--- src/rtl/alu_ctrl_pkg.sv ---
// Shared ALU control code table and EX-unit FSM state encodings.
// Imported by both ALU control decode and alu_exec_unit so the two sides use one code table.
package alu_ctrl_pkg;

    localparam logic [3:0] ALU_AND  = 4'b0000;
    localparam logic [3:0] ALU_OR   = 4'b0001;
    localparam logic [3:0] ALU_ADD  = 4'b0010;
    localparam logic [3:0] ALU_SLL  = 4'b0011;
    localparam logic [3:0] ALU_SRL  = 4'b0100;
    localparam logic [3:0] ALU_MULA = 4'b0101;
    localparam logic [3:0] ALU_SUB  = 4'b0110;
    localparam logic [3:0] ALU_SLT  = 4'b0111;
    localparam logic [3:0] ALU_ADDU = 4'b1000;
    localparam logic [3:0] ALU_SUBU = 4'b1001;
    localparam logic [3:0] ALU_XOR  = 4'b1010;
    localparam logic [3:0] ALU_SLTU = 4'b1011;
    localparam logic [3:0] ALU_NOR  = 4'b1100;
    localparam logic [3:0] ALU_SRA  = 4'b1101;

    typedef logic [1:0] alu_state_t;
    localparam alu_state_t IDLE = 2'd0;
    localparam alu_state_t MUL  = 2'd1;
    localparam alu_state_t DONE = 2'd2;

    // Codes 1110 and 1111 are unassigned.
    function automatic logic is_illegal(input logic [3:0] code);
        return code[3:1] == 3'b111;
    endfunction

endpackage

--- src/rtl/alu_iter_mult.sv ---
// Iterative shift-add multiplier returning the low W bits of a*b, one multiplier bit per cycle.
// Optional early exit when remaining multiplier bits are zero: define ALU_MULT_EARLY_EXIT_EN.
module alu_iter_mult #(
    parameter int unsigned W   = 32,
    parameter int unsigned SHW = 5
) (
    input  logic         clk,
    input  logic         reset,
    input  logic         start,
    input  logic [W-1:0] a,
    input  logic [W-1:0] b,
    output logic         busy,
    output logic         done,
    output logic [W-1:0] product
);

    logic [W-1:0]   mcand_q;
    logic [W-1:0]   mplier_q;
    logic [W-1:0]   prod_q;
    logic [SHW-1:0] cnt_q;
    logic           busy_q;
    logic           last_bit;

`ifdef ALU_MULT_EARLY_EXIT_EN
    // Stop as soon as no set multiplier bits remain above the one being consumed now.
    assign last_bit = (mplier_q[W-1:1] == '0) || (cnt_q == SHW'(W - 1));
`else
    assign last_bit = (cnt_q == SHW'(W - 1));
`endif

    assign busy    = busy_q;
    assign done    = busy_q && last_bit;
    // Includes the current bit, so it is the full product in the done cycle.
    assign product = prod_q + (mplier_q[0] ? mcand_q : '0);

    always_ff @(posedge clk) begin
        if (reset) begin
            mcand_q  <= '0;
            mplier_q <= '0;
            prod_q   <= '0;
            cnt_q    <= '0;
            busy_q   <= 1'b0;
        end else if (start) begin
            mcand_q  <= a;
            mplier_q <= b;
            prod_q   <= '0;
            cnt_q    <= '0;
            busy_q   <= 1'b1;
        end else if (busy_q) begin
            prod_q   <= product;
            mcand_q  <= mcand_q << 1;
            mplier_q <= mplier_q >> 1;
            cnt_q    <= cnt_q + SHW'(1);
            if (last_bit) begin
                busy_q <= 1'b0;
            end
        end
    end

endmodule

--- src/rtl/alu_exec_unit.sv ---
// EX-stage ALU executing ALUCtrl codes with valid/ready handshakes; MULA accumulates via alu_iter_mult.
// Define ALU_MULT_EARLY_EXIT_EN to let the multiplier exit once remaining multiplier bits are zero.
module alu_exec_unit
    import alu_ctrl_pkg::*;
#(
    parameter int unsigned W   = 32,
    parameter int unsigned SHW = 5
) (
    input  logic           Clk,
    input  logic           Reset,
    input  logic           InValid,
    output logic           InReady,
    input  logic [3:0]     ALUCtrl,
    input  logic [W-1:0]   A,
    input  logic [W-1:0]   B,
    input  logic [SHW-1:0] Shamt,
    output logic           OutValid,
    input  logic           OutReady,
    output logic [W-1:0]   Result,
    output logic           Zero,
    output logic           Overflow,
    output logic           Illegal
);

    alu_state_t     state_q;
    logic [W-1:0]   acc_q;
    logic [W-1:0]   result_q;
    logic           zero_q;
    logic           ovf_q;
    logic           ill_q;

    logic           accept;
    logic           is_mula;
    logic [W-1:0]   sum;
    logic [W-1:0]   diff;
    logic [W-1:0]   alu_res;
    logic           alu_ovf;
    logic           mult_busy;
    logic           mult_done;
    logic [W-1:0]   mult_product;
    logic [W-1:0]   acc_next;

    assign InReady  = (state_q == IDLE);
    assign OutValid = (state_q == DONE);
    assign Result   = result_q;
    assign Zero     = zero_q;
    assign Overflow = ovf_q;
    assign Illegal  = ill_q;

    assign accept   = InValid && InReady;
    assign is_mula  = (ALUCtrl == ALU_MULA);
    assign sum      = A + B;
    assign diff     = A - B;
    assign acc_next = acc_q + mult_product;

    always_comb begin
        alu_res = '0;
        alu_ovf = 1'b0;
        case (ALUCtrl)
            ALU_AND:  alu_res = A & B;
            ALU_OR:   alu_res = A | B;
            ALU_XOR:  alu_res = A ^ B;
            ALU_NOR:  alu_res = ~(A | B);
            ALU_ADD: begin
                alu_res = sum;
                alu_ovf = (A[W-1] == B[W-1]) && (sum[W-1] != A[W-1]);
            end
            ALU_SUB: begin
                alu_res = diff;
                alu_ovf = (A[W-1] != B[W-1]) && (diff[W-1] != A[W-1]);
            end
            ALU_ADDU: alu_res = sum;
            ALU_SUBU: alu_res = diff;
            ALU_SLT:  alu_res = {{(W-1){1'b0}}, ($signed(A) < $signed(B))};
            ALU_SLTU: alu_res = {{(W-1){1'b0}}, (A < B)};
            ALU_SLL:  alu_res = B << Shamt;
            ALU_SRL:  alu_res = B >> Shamt;
            ALU_SRA:  alu_res = $signed(B) >>> Shamt;
            default:  alu_res = '0;
        endcase
    end

    alu_iter_mult #(
        .W   (W),
        .SHW (SHW)
    ) u_mult (
        .clk     (Clk),
        .reset   (Reset),
        .start   (accept && is_mula),
        .a       (A),
        .b       (B),
        .busy    (mult_busy),
        .done    (mult_done),
        .product (mult_product)
    );

    always_ff @(posedge Clk) begin
        if (Reset) begin
            state_q  <= IDLE;
            acc_q    <= '0;
            result_q <= '0;
            zero_q   <= 1'b0;
            ovf_q    <= 1'b0;
            ill_q    <= 1'b0;
        end else begin
            case (state_q)
                IDLE: begin
                    if (accept) begin
                        if (is_mula) begin
                            state_q <= MUL;
                        end else begin
                            state_q  <= DONE;
                            result_q <= alu_res;
                            zero_q   <= (alu_res == '0);
                            ovf_q    <= alu_ovf;
                            ill_q    <= is_illegal(ALUCtrl);
                        end
                    end
                end
                MUL: begin
                    if (mult_busy && mult_done) begin
                        state_q  <= DONE;
                        acc_q    <= acc_next;
                        result_q <= acc_next;
                        zero_q   <= (acc_next == '0);
                        ovf_q    <= 1'b0;
                        ill_q    <= 1'b0;
                    end
                end
                DONE: begin
                    if (OutReady) begin
                        state_q <= IDLE;
                    end
                end
                default: state_q <= IDLE;
            endcase
        end
    end

endmodule

--- config.mk ---
export PLATFORM = asap7
export DESIGN_NAME = alu_exec_unit
export DESIGN_NICKNAME = d
export VERILOG_FILES = /design/src/rtl/alu_ctrl_pkg.sv /design/src/rtl/alu_iter_mult.sv /design/src/rtl/alu_exec_unit.sv
export SDC_FILE = /design/constraint.sdc
export NUM_CORES = 1
export LEC_CHECK = 0
export ABC_AREA = 1
export BUFFER_PORTS_ARGS = -buffer_cell BUFx2_ASAP7_75t_R
export CELL_PAD_IN_SITES_DETAIL_PLACEMENT = 0
export CELL_PAD_IN_SITES_GLOBAL_PLACEMENT = 2
export CORE_MARGIN = 1
export CORE_UTILIZATION = 36
export CORNER = BC
export DETAILED_ROUTE_END_ITERATION = 8
export GPL_ROUTABILITY_DRIVEN = 0
export HOLD_SLACK_MARGIN = 5.0
export PLACE_DENSITY_LB_ADDON = 0.1
export SYNTH_ARGS = -nofsm -noshare
export SYNTH_HDL_FRONTEND = slang
export SYNTH_SLANG_ARGS = --single-unit
export TNS_END_PERCENT = 5
--- constraint.sdc ---
# times in ps, capacitances in fF
create_clock -name Clk -period 420 [get_ports Clk]
set_clock_uncertainty 5 [all_clocks]
set_input_delay 42 -clock Clk [delete_from_list [all_inputs] [get_ports Clk]]
set_output_delay 42 -clock Clk [all_outputs]
set_load 0.5 [all_outputs]
--- asap7_excerpts/config.mk ---
# From asap7/config.mk (excerpt)
# A value set with ?= is a default, which the design's own settings replace.
export DONT_USE_CELLS          = *x1p*_ASAP7* *xp*_ASAP7*
export DONT_USE_CELLS          += SDF* ICG*
export IO_PLACER_H             ?= M4
export IO_PLACER_V             ?= M5
export MIN_ROUTING_LAYER       ?= M2
export MIN_CLK_ROUTING_LAYER   ?= M4
export MAX_ROUTING_LAYER       ?= M7
--- asap7_excerpts/tech.lef ---
# From asap7/lef/asap7_tech_1x_201209.lef (excerpt)
LAYER M1
  TYPE ROUTING ;
  DIRECTION VERTICAL ;
  PITCH 0.036 ;
  WIDTH 0.018 ;
END M1
LAYER M2
  TYPE ROUTING ;
  DIRECTION HORIZONTAL ;
  WIDTH 0.018 ;
  PITCH 0.045 0.036 ;
END M2
LAYER M3
  TYPE ROUTING ;
  DIRECTION VERTICAL ;
  PITCH 0.036 ;
  WIDTH 0.018 ;
END M3
LAYER M4
  TYPE ROUTING ;
  DIRECTION HORIZONTAL ;
  PITCH 0.048 ;
  WIDTH 0.024 ;
END M4
LAYER M5
  TYPE ROUTING ;
  DIRECTION VERTICAL ;
  PITCH 0.048 ;
  WIDTH 0.024 ;
END M5
LAYER M6
  TYPE ROUTING ;
  DIRECTION HORIZONTAL ;
  PITCH 0.064 ;
  WIDTH 0.032 ;
END M6
LAYER M7
  TYPE ROUTING ;
  DIRECTION VERTICAL ;
  PITCH 0.064 ;
  WIDTH 0.032 ;
  TYPE ROUTING ;
  DIRECTION VERTICAL ;
END M7
# From asap7/lef/asap7sc7p5t_28_R_1x_220121a.lef (excerpt)
SITE asap7sc7p5t
  CLASS CORE ;
  SIZE 0.054 BY 0.270 ;
END asap7sc7p5t
--- asap7_excerpts/setRC.tcl ---
# From asap7/setRC.tcl (excerpt)
# kohm/um and fF/um, for estimates until the routed wires are extracted.
set_layer_rc -layer M2 -resistance 4.62311E-02 -capacitance 1.84542E-01
set_layer_rc -layer M3 -resistance 3.63251E-02 -capacitance 1.53955E-01
set_layer_rc -layer M4 -resistance 2.03083E-02 -capacitance 1.89434E-01
set_layer_rc -layer M5 -resistance 1.93005E-02 -capacitance 1.71593E-01
set_layer_rc -layer M6 -resistance 1.18619E-02 -capacitance 1.76146E-01
set_layer_rc -layer M7 -resistance 1.25311E-02 -capacitance 1.47030E-01
set_wire_rc -signal -resistance 3.23151E-02 -capacitance 1.73323E-01
set_wire_rc -clock -resistance 5.13971E-02 -capacitance 1.44549E-01
--- asap7_excerpts/cells.lib ---
/* Excerpt of the cell library that the flow read, with its values unchanged. Cells: for some kinds
   of gate, the type with the most total area after synthesis of the first run. It also covers part
   of the worst setup path after synthesis of the first run. Some of that path's arcs have their
   delay table, with only the index points near the path's slews and loads. Of an arc's conditions,
   only those that set its delay on the path are kept. Units and nominal conditions, the same in
   each file, are given once. Everything else is left out. */
/* asap7/lib/NLDM/asap7sc7p5t_AO_RVT_FF_nldm_211120.lib.gz */
library (asap7sc7p5t_AO_RVT_FF_nldm_211120) {
  delay_model : table_lookup;
  capacitive_load_unit (1,ff);
  leakage_power_unit : "1pW";
  time_unit : "1ps";
  voltage_unit : "1V";
  input_threshold_pct_fall : 50;
  input_threshold_pct_rise : 50;
  nom_temperature : 0;
  nom_voltage : 0.77;
  output_threshold_pct_fall : 50;
  output_threshold_pct_rise : 50;
  slew_lower_threshold_pct_fall : 10;
  slew_lower_threshold_pct_rise : 10;
  slew_upper_threshold_pct_fall : 90;
  slew_upper_threshold_pct_rise : 90;
  operating_conditions (PVT_0P77V_0C) {
    process : 1;
    temperature : 0;
    voltage : 0.77;
  }
  lu_table_template (delay_template_7x7_x1) {
    variable_1 : input_net_transition;
    variable_2 : total_output_net_capacitance;
  }
  cell (AOI21x1_ASAP7_75t_R) {
    area : 0.11664;
    leakage_power () {
      value : 80.7926;
    }
    pin (Y) {
      direction : output;
      function : "(!A1 * !B) + (!A2 * !B)";
      timing () {
        related_pin : "A1";
        timing_sense : negative_unate;
        timing_type : combinational;
        cell_rise (delay_template_7x7_x1) {
          index_1 ("20, 40");
          index_2 ("0.72, 1.44, 2.88");
          values ( \
            "9.52115, 11.8893, 16.1288", \
            "11.7436, 14.5985, 19.5889" \
          );
        }
      }
    }
    pin (A1) {
      direction : input;
      capacitance : 1.23979;
    }
    pin (A2) {
      direction : input;
      capacitance : 1.08977;
    }
    pin (B) {
      direction : input;
      capacitance : 1.24162;
    }
  }
}
/* asap7/lib/NLDM/asap7sc7p5t_INVBUF_RVT_FF_nldm_220122.lib.gz */
library (asap7sc7p5t_INVBUF_RVT_FF_nldm_211120) {
  lu_table_template (delay_template_7x7_x1) {
    variable_1 : input_net_transition;
    variable_2 : total_output_net_capacitance;
  }
  cell (BUFx3_ASAP7_75t_R) {
    area : 0.08748;
    pin (Y) {
      direction : output;
      function : "A";
      timing () {
        related_pin : "A";
        timing_sense : positive_unate;
        timing_type : combinational;
        cell_fall (delay_template_7x7_x1) {
          index_1 ("5, 10");
          index_2 ("5.76, 11.52");
          values ( \
            "16.5021, 21.2998", \
            "18.1104, 22.91" \
          );
        }
      }
    }
    pin (A) {
      direction : input;
      capacitance : 0.693513;
    }
  }
  cell (INVx1_ASAP7_75t_R) {
    area : 0.04374;
    pin (Y) {
      direction : output;
      function : "!A";
      timing () {
        related_pin : "A";
        timing_sense : negative_unate;
        timing_type : combinational;
        cell_fall (delay_template_7x7_x1) {
          index_1 ("10, 20, 40, 80");
          index_2 ("1.44, 2.88");
          values ( \
            "7.93671, 11.3697", \
            "10.1602, 14.3589", \
            "13.0167, 18.6943", \
            "16.525, 24.021" \
          );
        }
      }
    }
    pin (A) {
      direction : input;
      capacitance : 0.683716;
    }
  }
}
/* asap7/lib/NLDM/asap7sc7p5t_OA_RVT_FF_nldm_211120.lib.gz */
library (asap7sc7p5t_OA_RVT_FF_nldm_211120) {
  cell (OAI21x1_ASAP7_75t_R) {
    area : 0.11664;
    leakage_power () {
      value : 91.5746;
    }
    pin (Y) {
      direction : output;
      function : "(!A1 * !A2) + (!B)";
    }
    pin (A1) {
      direction : input;
      capacitance : 1.23921;
    }
    pin (A2) {
      direction : input;
      capacitance : 1.07892;
    }
    pin (B) {
      direction : input;
      capacitance : 1.37889;
    }
  }
}
/* asap7/lib/NLDM/asap7sc7p5t_SIMPLE_RVT_FF_nldm_211120.lib.gz */
library (asap7sc7p5t_SIMPLE_RVT_FF_nldm_250407) {
  lu_table_template (delay_template_7x7) {
    variable_1 : input_net_transition;
    variable_2 : total_output_net_capacitance;
  }
  cell (FAx1_ASAP7_75t_R) {
    area : 0.20412;
    pin (CON) {
      direction : output;
      function : "(!A * !B) + (!A * !CI) + (!B * !CI)";
      timing () {
        related_pin : "CI";
        timing_sense : negative_unate;
        timing_type : combinational;
        when : "(!A * B)";
        cell_rise (delay_template_7x7) {
          index_1 ("20, 40, 80");
          index_2 ("1.44, 2.88");
          values ( \
            "21.8717, 29.5052", \
            "27.7676, 35.8551", \
            "36.0523, 46.5197" \
          );
        }
      }
    }
    pin (SN) {
      direction : output;
      function : "(A * B * !CI) + (A * !B * CI) + (!A * B * CI) + (!A * !B * !CI)";
    }
    pin (A) {
      direction : input;
      capacitance : 2.04328;
    }
    pin (B) {
      direction : input;
      capacitance : 2.24198;
    }
    pin (CI) {
      direction : input;
      capacitance : 1.65129;
    }
  }
  cell (NAND2x1_ASAP7_75t_R) {
    area : 0.08748;
    cell_leakage_power : 73.0228;
    leakage_power () {
      value : 73.0228;
    }
    pin (Y) {
      direction : output;
      function : "(!A) + (!B)";
    }
    pin (A) {
      direction : input;
      capacitance : 1.07898;
    }
    pin (B) {
      direction : input;
      capacitance : 1.08055;
    }
  }
  cell (NOR2x1_ASAP7_75t_R) {
    area : 0.08748;
    cell_leakage_power : 45.8729;
    leakage_power () {
      value : 45.8729;
    }
    pin (Y) {
      direction : output;
      function : "(!A * !B)";
      timing () {
        related_pin : "B";
        timing_sense : negative_unate;
        timing_type : combinational;
        cell_rise (delay_template_7x7) {
          index_1 ("5, 10, 20, 40");
          index_2 ("0.72, 1.44, 2.88");
          values ( \
            "5.97304, 7.93538, 11.7201", \
            "7.35075, 9.4301, 13.2457", \
            "9.11875, 11.9025, 16.3684", \
            "11.4874, 15.1058, 20.9371" \
          );
        }
      }
    }
    pin (A) {
      direction : input;
      capacitance : 1.08944;
    }
    pin (B) {
      direction : input;
      capacitance : 1.10419;
    }
  }
}
/* asap7/lib/NLDM/asap7sc7p5t_SEQ_RVT_FF_nldm_220123.lib */
library (asap7sc7p5t_SEQ_RVT_FF_nldm_220123) {
  lu_table_template (delay_template_7x7) {
    variable_1 : input_net_transition;
    variable_2 : total_output_net_capacitance;
  }
  cell (DFFHQNx1_ASAP7_75t_R) {
    area : 0.2916;
    leakage_power () {
      value : 150.698;
    }
    pin (QN) {
      direction : output;
      function : "IQN";
      timing () {
        related_pin : "CLK";
        timing_sense : non_unate;
        timing_type : rising_edge;
        cell_fall (delay_template_7x7) {
          index_1 ("5, 10, 20");
          index_2 ("0.72, 1.44");
          values ( \
            "32.221, 35.789", \
            "33.746, 37.3171", \
            "36.461, 40.0331" \
          );
        }
      }
    }
    pin (CLK) {
      direction : input;
      capacitance : 0.52201;
    }
    pin (D) {
      direction : input;
      capacitance : 0.62135;
    }
    ff (IQN,IQNN) {
      clocked_on : "CLK";
      next_state : "!D";
    }
  }
}
; ---- The excerpt's cells in the synthesized netlist of the first run
[synth_cell_usage]
columns = cell, n, total_area_um2
row1 = DFFHQNx1, 171, 49.864
row2 = NOR2x1, 485, 42.428
row3 = AOI21x1, 336, 39.191
row4 = NAND2x1, 420, 36.742
row5 = OAI21x1, 308, 35.925
row6 = INVx1, 497, 21.739
row7 = FAx1, 6, 1.225
row8 = BUFx3, 2, 0.175
row9 = types not in the excerpt (31), 1488, 155.102
row10 = all cells, 3713, 382.390

; ---- Worst setup path after synthesis of the first run, arc by arc
; No wires, ideal clock.
[synth_path_start]
path_kind = reg-to-reg
launch_clk_at_ps = 0.0
[synth_path_arcs]
columns = cell, arc, edges, input_slew_ps, fanout, load_cap_fF, cell_delay_ps
row1 = DFFHQNx1, CLK->QN, rise->fall, 0.0, 1, 1.33, 33.7
row2 = BUFx6f, A->Y, fall->fall, 16.7, 8, 10.98, 19.5
row3 = BUFx12f, A->Y, fall->fall, 12.9, 10, 11.46, 16.5
row4 = BUFx3, A->Y, fall->fall, 9.4, 10, 10.64, 22.0
row5 = NOR2x1, B->Y, fall->rise, 20.6, 2, 1.76, 13.0
row6 = INVx1, A->Y, rise->fall, 16.9, 1, 2.24, 11.7
row7 = FAx1, B->CON, fall->rise, 14.8, 3, 3.15, 30.6
row8 = FAx1, CON->SN, rise->fall, 53.3, 1, 0.68, 14.7
row9 = INVx1, A->Y, fall->rise, 24.7, 2, 3.34, 18.6
row10 = FAx1, B->CON, rise->fall, 25.0, 1, 1.65, 21.7
row11 = FAx1, CI->CON, fall->rise, 28.0, 2, 1.76, 26.0
row12 = INVx1, A->Y, rise->fall, 38.7, 1, 1.65, 13.6
row13 = [... 3 more ...], n/a, n/a, n/a, n/a, n/a, n/a
row14 = AOI21x1, A2->Y, rise->fall, 18.0, 2, 2.09, 11.2
row15 = AOI21x1, A2->Y, fall->rise, 16.9, 3, 3.34, 17.2
row16 = OAI21x1, A2->Y, rise->fall, 26.0, 4, 4.65, 18.0
row17 = AOI21x1, A1->Y, fall->rise, 28.3, 2, 2.02, 14.9
row18 = NOR2x1, B->Y, rise->fall, 21.1, 2, 2.31, 14.2
row19 = NOR2x1, A->Y, fall->rise, 17.6, 1, 1.05, 10.3
row20 = NOR2x1, A->Y, rise->fall, 12.3, 2, 2.05, 12.4
row21 = OA21x2, A1->Y, fall->fall, 15.4, 2, 2.18, 20.5
row22 = NOR2x1, B->Y, fall->rise, 10.0, 2, 1.23, 8.8
row23 = AO21x1, A1->Y, rise->rise, 12.7, 1, 1.08, 14.7
row24 = NAND2x1, B->Y, rise->fall, 10.3, 1, 1.09, 7.2
row25 = AOI21x1, A2->Y, fall->rise, 11.4, 1, 0.62, 8.7
[synth_capture]
arrival_ps = 458.2
t_required_ps = 401.1
slack_ps = -57.1

==> flow_metrics.env, run 1 <==
export IMPL_slew_headroom_pct=16.1
export IMPL_drc_errors=0
export IMPL_ys_warnings_count=1
export IMPL_gr_total_overflow=0
export IMPL_drt_iter0_drc=548
export IMPL_start_util_pct=36.2
export IMPL_finalHoldViolCount=0
export IMPL_path_clk_slew_ps=15
export IMPL_reg2reg_from="u_mult.mplier_q[0]"
export IMPL_postSynthAreaPerCell_um2=0.103
export IMPL_wl_mm=13.5
export IMPL_timing_rr_end="Result[29]"
export IMPL_synth_seq_cells=171
export IMPL_post_drt_via_cell_ratio=7.53
export IMPL_slew_violations=0
export IMPL_syn_inst=3713
export IMPL_dp_cells=4472
export IMPL_max_freq_ghz=2.21
export IMPL_reg2regPathDepth=24
export IMPL_cp_max_fo=4
export IMPL_crit_arrival_ps=500
export IMPL_period_minus_slack_ps=454
export IMPL_grt_max_degree=64
export IMPL_worstSetupPathType="reg2reg"
export IMPL_ys_seq_area_share_pct=13.0
export IMPL_postRouteAntennaNets=0
export IMPL_dpl_hpwl_mm=11.5
export IMPL_vias=34700
export IMPL_dieArea_um2=1200
export IMPL_worstSetupStartpointType="register"
export IMPL_grt_pass1_vias=31400
export IMPL_worstMarginPinSlew_ps=268
export IMPL_hold_class="in2reg"
export IMPL_crit_chain="BUFx6f, BUFx6f, NOR2x2, XOR2x2, BUFx3, NOR2x2, AOI21x1, OAI21x1, OAI21x1, NAND3x1, AOI21x1, BUFx3, AO21x1, BUFx3, OAI21x1, INVx1, NOR2x1, NOR2x1, NAND2x1, NOR2x1, NOR2x1, INVx1, AO21x1, AOI21x1"
export IMPL_setup_slack_ps=-33.5
export IMPL_core_area_um2=1060
export IMPL_top_level_ports=114
export IMPL_die_x_um=34.6
export IMPL_track_usage_pct=13.4
export IMPL_final_nets=4374
export IMPL_fillers=5889
export IMPL_die_y_um=34.6
export IMPL_status="finished, violations left"
export IMPL_final_common_cell="BUFx3"
export IMPL_place_ws_ps=-31.2
export IMPL_fin_crit_sh_pct=108
export IMPL_synth_cell_types=39
export IMPL_maxCapViolations=0
export IMPL_hold_depth=3
export IMPL_io_buffers=113
export IMPL_violations="setup timing"
export IMPL_clk_latency_ps=67
export IMPL_cp_slowest_stage_delay_ps=53
export IMPL_fin_cells=4605
export IMPL_critPathSlowestCell="DFFHQNx2"
export IMPL_power_total_uw=2360
export IMPL_cts_buffers=17
export IMPL_grt_pass1_wl_mm=19.2
export IMPL_syn_area_um2=382
export IMPL_row_count=120
export IMPL_irDropWorstVdd_mv=3.04
export IMPL_power_density_nw_per_um2=5190
export IMPL_mostFrequentLayoutCells="509 x BUFx3, 483 x INVx1, 473 x NOR2x1"
export IMPL_synthToLayoutAreaGrowth_pct=18.7
export IMPL_cp_required_ps=466
export IMPL_crit_end="Result[29]"
export IMPL_tritoncts="built"
export IMPL_setup_viol=32
export IMPL_cts_htree_levels=4
export IMPL_diodes=0
export IMPL_clockBufferDepth=2
export IMPL_drive_gt1_share_pct=33.5
export IMPL_ys_async_sr_fraction_pct=0
export IMPL_wl_per_cell_um=2.92
export IMPL_cp_startpoint="u_mult.mplier_q[0]"
export IMPL_synth_flop_cell="DFFHQNx1"
export IMPL_rsz0062_at_grt="true"
export IMPL_tns_ps=-602
export IMPL_drt_pass1_iter_count=4
export IMPL_cp_end_kind="register"
export IMPL_cp_common_cell="NOR2x1"
export IMPL_reg2reg_slack_ps=-34
export IMPL_cts_sinks=171
export IMPL_p_leak_uw=0.338
export IMPL_cts_root_buffer="BUFx8"
export IMPL_syn_nets=3796
layout make-up:
type | count | area [um2] | share of cell area, %
Clock inverter | 15 | 3.69 | 0.813
Inverter | 504 | 22.4 | 4.93
Clock buffer | 17 | 5.31 | 1.17
Tap cell | 301 | 8.78 | 1.93
Sequential cell | 171 | 49.9 | 11.0
Timing Repair Buffer | 727 | 64.0 | 14.1
Multi-Input combinational cell | 2870 | 300 | 66.1
state kept, by name, indices dropped and copies added, names as in the netlist:
signal,cells
state_q,2
u_mult.mplier_q,32
u_mult.prod_q,32
Result,32
u_mult.mcand_q,32
u_mult.busy,1
u_mult.cnt_q,5
acc_q,32
Zero,1
Overflow,1
Illegal,1
how the worst min path moves through the flow:
stage                   from            endpoint
global route           A[12]  u_mult.mcand_q[12]
finish                 A[12]  u_mult.mcand_q[12]
CTS                    Reset         u_mult.busy
detailed placement  acc_q[2]            acc_q[2]
floorplan           acc_q[2]            acc_q[2]
global placement    acc_q[2]            acc_q[2]
critical path, delay by kind of cell (launching register included):
family          cells  cell delay, ps
buf+inv             7              98
flops               1              53
xor+xnor            1              28
compound gates      8             138
simple gates        8             107
metrics by stage:
step	utilization (%)	hold slack, ps	cell area (um2)
global route	43.0	5.14	454
global placement	41.1	31.3	434
floorplan	-	30.1	383
finish	43.0	10.3	454
CTS	42.8	5.25	451
detailed placement	41.1	33.0	434
what timing repair did:
action / 4_1_cts / 5_1_grt
pin swaps: 58 / 52
hold buffers: 59 / 1
cloned: 1 / 0
endpoints found under the setup margin: 32 / 39
hold endpoints to repair: 38 / 1
setup buffers: 24 / 16
gates resized for setup: 31 / 14
cells by family after synthesis:
group	count (synthesis)	synth area share, %
simple gates	1403	34.9
compound gates	1367	38.7
buf+inv	672	9.12
flops	171	13.0
xor+xnor	84	3.52
fa+ha+maj	16	0.663
power by group:
part | leakage [uW] | switching [uW] | total (uW) | internal [uW]
logic | 0.302 | 547 | 920 | 372
clock network | 0.00710 | 373 | 778 | 405
registers | 0.0282 | 12.0 | 658 | 646
total | 0.338 | 932 | 2360 | 1420
synth_stat cells (41+ instances only):
cell type    n  area (um2)
AND2x2     231        20.2
AND3x1      74        6.47
AO21x1     384        33.6
AOI21x1    336        39.2
BUFx2      163        11.9
DFFHQNx1   171        49.9
INVx1      497        21.7
NAND2x1    420        36.7
NAND3x1     86        13.8
NOR2x1     485        42.4
NOR3x1      41        6.58
OA21x2     228        23.3
OAI21x1    308        35.9
XOR2x2      82        13.2
layer usage:
layer | GRT usage, % | routed length, um | vias to the layer above | share of wire (%)
M5 | 3.09 | 426 | 6 | 3.2
M4 | 1.92 | 764 | 202 | 5.7
M2 | 28.7 | 5030 | 19500 | 37
M1 | - | - | 13400 | -
M7 | 0.135 | 20 | - | 0.15
M3 | 30.4 | 7220 | 1555 | 54
M6 | 0.0669 | 7 | 6 | 0.052
No activity file was read; power rests on OpenSTA's default activity.
==> inputs of run 2 (changes only) <==
Settings changed: CELL_PAD_IN_SITES_DETAIL_PLACEMENT 0 to unset, CELL_PAD_IN_SITES_GLOBAL_PLACEMENT 2 to unset, CORE_UTILIZATION 36 to 42, CTS_CLUSTER_SIZE set to 40, PLACE_DENSITY_LB_ADDON 0.1 to unset.
Clock period 420 ps to 470 ps, I/O delays scaled along.
==> flow_metrics.env, run 2 (synthesis gave the netlist of run 1 again) <==
export IMPL_cp_required_ps=514
export IMPL_worstHoldStart="A[6]"
export IMPL_hold_end="u_mult.mcand_q[6]"
export IMPL_wl_mm=11.2
export IMPL_irDropWorstVdd_mv=3.54
export IMPL_path_clk_slew_ps=12
export IMPL_crit_chain="BUFx6f, BUFx3, NOR2x2, XOR2x2, NOR2x1, NAND2x1, NOR2x1, AOI21x1, XOR2x2, NAND2x1, NAND2x1, NOR2x2, NAND2x2, NOR2x1, INVx1, NOR2x1, NOR2x1, NOR2x1, OA21x2, OR2x2, AO21x1, AOI21x1"
export IMPL_hold_class="in2reg"
export IMPL_final_nets=3966
export IMPL_io_buffers=113
export IMPL_grt_pass1_wl_mm=16.4
export IMPL_core_area_um2=903
export IMPL_rsz0062_at_grt="true"
export IMPL_dr_wl_m3_mm=5.81
export IMPL_cp_max_fo=5
export IMPL_cts_root_buffer="BUFx8"
export IMPL_worstMarginPinSlew_ps=239
export IMPL_critPathSlowestCell="DFFHQNx2"
export IMPL_cp_slowest_stage_delay_ps=51
export IMPL_cp_common_cell="NOR2x1"
export IMPL_top_level_ports=114
export IMPL_setup_slack_ps=3.53
export IMPL_gr_total_overflow=0
export IMPL_reg2reg_slack_ps=4
export IMPL_slew_headroom_pct=25.3
export IMPL_wl_m2_mm=4.18
export IMPL_clockBufferDepth=2
export IMPL_cts_buffers=17
export IMPL_worstSetupStartpointType="register"
export IMPL_dieArea_um2=1040
export IMPL_place_ws_ps=5.73
export IMPL_hold_depth=3
export IMPL_cts_sinks=171
export IMPL_cts_htree_levels=4
export IMPL_die_y_um=32.2
export IMPL_setup_viol=0
export IMPL_track_usage_pct=12.9
export IMPL_timing_rr_end="Result[31]"
export IMPL_finalHoldViolCount=0
export IMPL_wl_m4_mm=1.01
export IMPL_final_common_cell="INVx1"
export IMPL_dpl_hpwl_mm=9.45
export IMPL_reg2reg_from="u_mult.mplier_q[0]"
export IMPL_fin_cells=4174
export IMPL_drive_gt1_share_pct=26.2
export IMPL_vias=32400
export IMPL_maxCapViolations=0
export IMPL_grt_pass1_vias=28500
export IMPL_drc_errors=0
export IMPL_drt_iter0_drc=523
export IMPL_postRouteAntennaNets=0
export IMPL_post_drt_via_cell_ratio=7.77
export IMPL_die_x_um=32.2
export IMPL_status="complete, no violations"
export IMPL_power_density_nw_per_um2=4980
export IMPL_start_util_pct=42.3
export IMPL_p_leak_uw=0.287
export IMPL_wl_per_cell_um=2.69
export IMPL_fin_area_um2=416
export IMPL_tritoncts="built"
export IMPL_finish_utilization_pct=46.1
export IMPL_diodes=0
export IMPL_fin_crit_sh_pct=99.2
export IMPL_row_count=111
export IMPL_grt_max_degree=62
export IMPL_mostFrequentLayoutCells="488 x INVx1, 474 x NOR2x1, 406 x NAND2x1"
export IMPL_worstSetupPathType="reg2reg"
export IMPL_dp_cells=4066
export IMPL_drt_pass1_iter_count=4
export IMPL_clk_latency_ps=69
export IMPL_synthToLayoutAreaGrowth_pct=8.84
export IMPL_place_area_um2=398
export IMPL_period_minus_slack_ps=466
export IMPL_cp_end_kind="register"
export IMPL_max_freq_ghz=2.14
export IMPL_reg2regPathDepth=22
export IMPL_crit_arrival_ps=510
export IMPL_slew_violations=0
-- run 2: worst max path at each step --
stage                     slack [ps]  cells after the start          to          startpoint
after floorplan                  0.5                     25  Result[30]  u_mult.mplier_q[0]
after global placement             8                     22  Result[31]  u_mult.mplier_q[0]
after detailed placement           6                     22  Result[31]  u_mult.mplier_q[0]
after CTS                        0.6                     22  Result[31]  u_mult.mplier_q[0]
after global routing              -9                     23  Result[30]  u_mult.mplier_q[0]
final                              4                     22  Result[31]  u_mult.mplier_q[0]
-- run 2: metal layers --
layer | track usage (%) | share of wire (%)
M2 | 29.5 | 37
M3 | 28.0 | 52
M4 | 2.37 | 9.0
M5 | 2.13 | 2.2
M6 | 0 | 0
M7 | 0 | 0
-- run 2: critical path, delay by kind of cell, from the launching register on --
family,cells,cell delay [ps]
buffers and inverters,3,50
flip-flops,1,51
XOR/XNOR,2,67
AND/OR/NAND/NOR,13,205
AO/OA/AOI/OAI,4,62
-- run 2: through the flow --
stage / hold slack [ps] / power, uW / setup TNS (ps)
global placement: 31.0 / 1360 / 0
detailed placement: 31.3 / 1360 / 0
global route: 5.08 / 2130 / -28.7
finish: 7.56 / 2070 / 0
CTS: 5.58 / 2080 / 0
floorplan: 30.1 / 1230 / 0
-- run 2: area by class of cell --
type                            instances  area [um2]
Fill cell                            5055         487
Multi-Input combinational cell       2870         299
Sequential cell                       171        49.9
Timing Repair Buffer                  319        26.8
Inverter                              504        22.3
Tap cell                              278        8.11
Clock buffer                           19        5.98
Clock inverter                         13        3.78
-- run 2: power breakdown --
part           total (uW)  internal (uW)  switching, uW
clock                 720            404            316
combinational         764            299            465
sequential            588            578           10.9
-- run 2: repair_timing --
action                                 in CTS  in global routing
setup buffers                               0                 39
resized for setup                           0                 31
endpoints found under the hold margin      31                  1
hold buffers                               35                  1
setup endpoints to repair                   0                 11
==> inputs of run 3 (changes only) <==
Settings changed: PLACE_DENSITY set to 0.65.
==> flow_metrics.env, run 3 (synthesis gave the netlist of run 1 again) <==
export IMPL_grt_max_degree=100
export IMPL_worst_path_dominant_cell_family="adder cells"
export IMPL_dp_cells=4055
export IMPL_cts_sinks=171
export IMPL_start_util_pct=42.3
export IMPL_drive_gt1_share_pct=27.4
export IMPL_irDropWorstVdd_mv=3.45
export IMPL_status="complete, no violations"
export IMPL_maxCapViolations=0
export IMPL_grt_pass1_vias=28700
export IMPL_vias=33000
export IMPL_track_usage_pct=12.7
export IMPL_max_freq_ghz=2.15
export IMPL_clk_latency_ps=70
export IMPL_io_buffers=113
export IMPL_wl_per_cell_um=2.67
export IMPL_drt_pass1_iter_count=4
export IMPL_p_leak_uw=0.294
export IMPL_drc_errors=0
export IMPL_top_level_ports=114
export IMPL_grt_busiest_layer="M2"
export IMPL_clockBufferDepth=2
export IMPL_fillers=4912
export IMPL_power_total_uw=2100
export IMPL_worstHoldStart="A[29]"
export IMPL_finalHoldViolCount=0
export IMPL_reg2reg_slack_ps=6
export IMPL_hold_depth=3
export IMPL_wl_m2_mm=4.01
export IMPL_final_common_cell="INVx1"
export IMPL_slew_headroom_pct=29.1
export IMPL_worstMarginPinSlew_ps=227
export IMPL_grt_pass1_wl_mm=16.3
export IMPL_wl_m4_mm=1.13
export IMPL_tritoncts="built"
export IMPL_post_drt_via_cell_ratio=7.83
export IMPL_core_area_um2=903
export IMPL_power_density_nw_per_um2=4980
export IMPL_cp_slowest_stage_delay_ps=58
export IMPL_path_clk_slew_ps=15
export IMPL_period_minus_slack_ps=464
export IMPL_postRouteAntennaNets=0
export IMPL_dieArea_um2=1040
export IMPL_grt_m3_usage_pct=27.2
export IMPL_final_nets=4010
export IMPL_reg2reg_from="u_mult.mplier_q[0]"
export IMPL_use_m4_pct=2.06
export IMPL_hold_end="u_mult.mcand_q[29]"
export IMPL_cp_required_ps=518
export IMPL_path_buf_inv=6
export IMPL_dr_wl_m3_mm=5.80
export IMPL_critPathSlowestCell="DFFHQNx2"
export IMPL_die_x_um=32.2
export IMPL_fin_cells=4218
export IMPL_worstSetupStartpointType="register"
export IMPL_die_y_um=32.2
export IMPL_slew_violations=0
export IMPL_crit_chain="BUFx3, NOR2x2, INVx2, FAx1, INVx1, FAx1, FAx1, INVx1, FAx1, INVx1, NAND3x1, AOI21x1, AOI21x1, OAI21x1, AOI21x1, BUFx3, XOR2x2, OAI21x1, NOR2x1, NAND3x1, NOR3x1, AOI21x1, AOI21x1"
export IMPL_setup_viol=0
export IMPL_mostFrequentLayoutCells="483 x INVx1, 469 x NOR2x1, 400 x NAND2x1"
export IMPL_cp_common_cell="AOI21x1"
export IMPL_dpl_hpwl_mm=9.25
export IMPL_row_count=111
export IMPL_cp_max_fo=5
export IMPL_timing_rr_end="Zero"
export IMPL_fin_crit_sh_pct=98.7
export IMPL_wl_mm=11.3
export IMPL_worstSetupPathType="reg2reg"
export IMPL_cts_root_buffer="BUFx8"
export IMPL_diodes=0
export IMPL_drt_iter0_drc=584
export IMPL_timing_hold_ws_ps=7.34
export IMPL_rsz0062_at_grt="true"
export IMPL_gr_total_overflow=0
export IMPL_synthToLayoutAreaGrowth_pct=10.2
export IMPL_cp_end_kind="register"
export IMPL_reg2regPathDepth=23
export IMPL_cts_htree_levels=4
export IMPL_crit_arrival_ps=512
export IMPL_hold_class="in2reg"
export IMPL_grtUsagem2_pct=29.2
export IMPL_cts_buffers=17
==> run 3: cell count changes in the layout (fill, tap and decap cells not counted), sizes merged <==
cell,previous run,this run
BUF,338,381
CKINVDC,10,11
==> run 3: where the power goes <==
group          internal, uW  switching [uW]
Clock                   400             340
Combinational           302             467
Sequential              577            11.0
==> run 3: layout make-up <==
type	count	area [um2]	area share, %
Multi-Input combinational cell	2870	300	71.2
Inverter	504	22.4	5.31
Sequential cell	171	49.9	11.8
Clock inverter	14	4.45	1.06
Tap cell	278	8.11	1.92
Clock buffer	18	5.74	1.36
Timing Repair Buffer	363	30.9	7.34
==> run 3: tightest hold or removal path, delay by kind of cell <==
family | cells | cell delay (ps)
buf+inv | 2 | 29
compound gates | 1 | 18
==> run 3: timing repair <==
item / CTS / global route
resized for setup: 1 / 55
gates cloned: 0 / 1
setup buffers: 1 / 91
endpoints found under the hold margin: 33 / 6
pin swaps: 0 / 102
setup endpoints to repair: 2 / 14
hold buffers: 33 / 6
==> run 3: stage by stage <==
step	cell area (um2)	utilization [%]	TNS, ps	setup slack (ps)
after CTS	410	45.4	0	0.528
after global placement	397	44.0	0	4.98
after detailed placement	397	44.0	-4.82	-3.30
after floorplan	382	-	0	0.451
final	421	46.7	0	5.94
after global routing	421	46.7	-19.3	-7.82
==> run 3: worst max path at each step <==
stage               cells past startpoint          startpoint  slack [ps]          to
floorplan                              25  u_mult.mplier_q[0]         0.5  Result[30]
global placement                       21  u_mult.mplier_q[0]           5  Result[31]
detailed placement                     22  u_mult.mplier_q[0]          -3        Zero
CTS                                    21  u_mult.mplier_q[0]         0.5  Result[31]
global route                           23  u_mult.mplier_q[0]          -8  Result[30]
finish                                 23  u_mult.mplier_q[0]           6        Zero
==> run 3: per-layer routing <==
layer  share of wire (%)  vias to the layer above
M4                    10                      166
M1                     -                    12700
M6                 0.053                        0
M7                     0                        -
M5                   2.7                        4
M2                    36                    18200
M3                    52                     1963
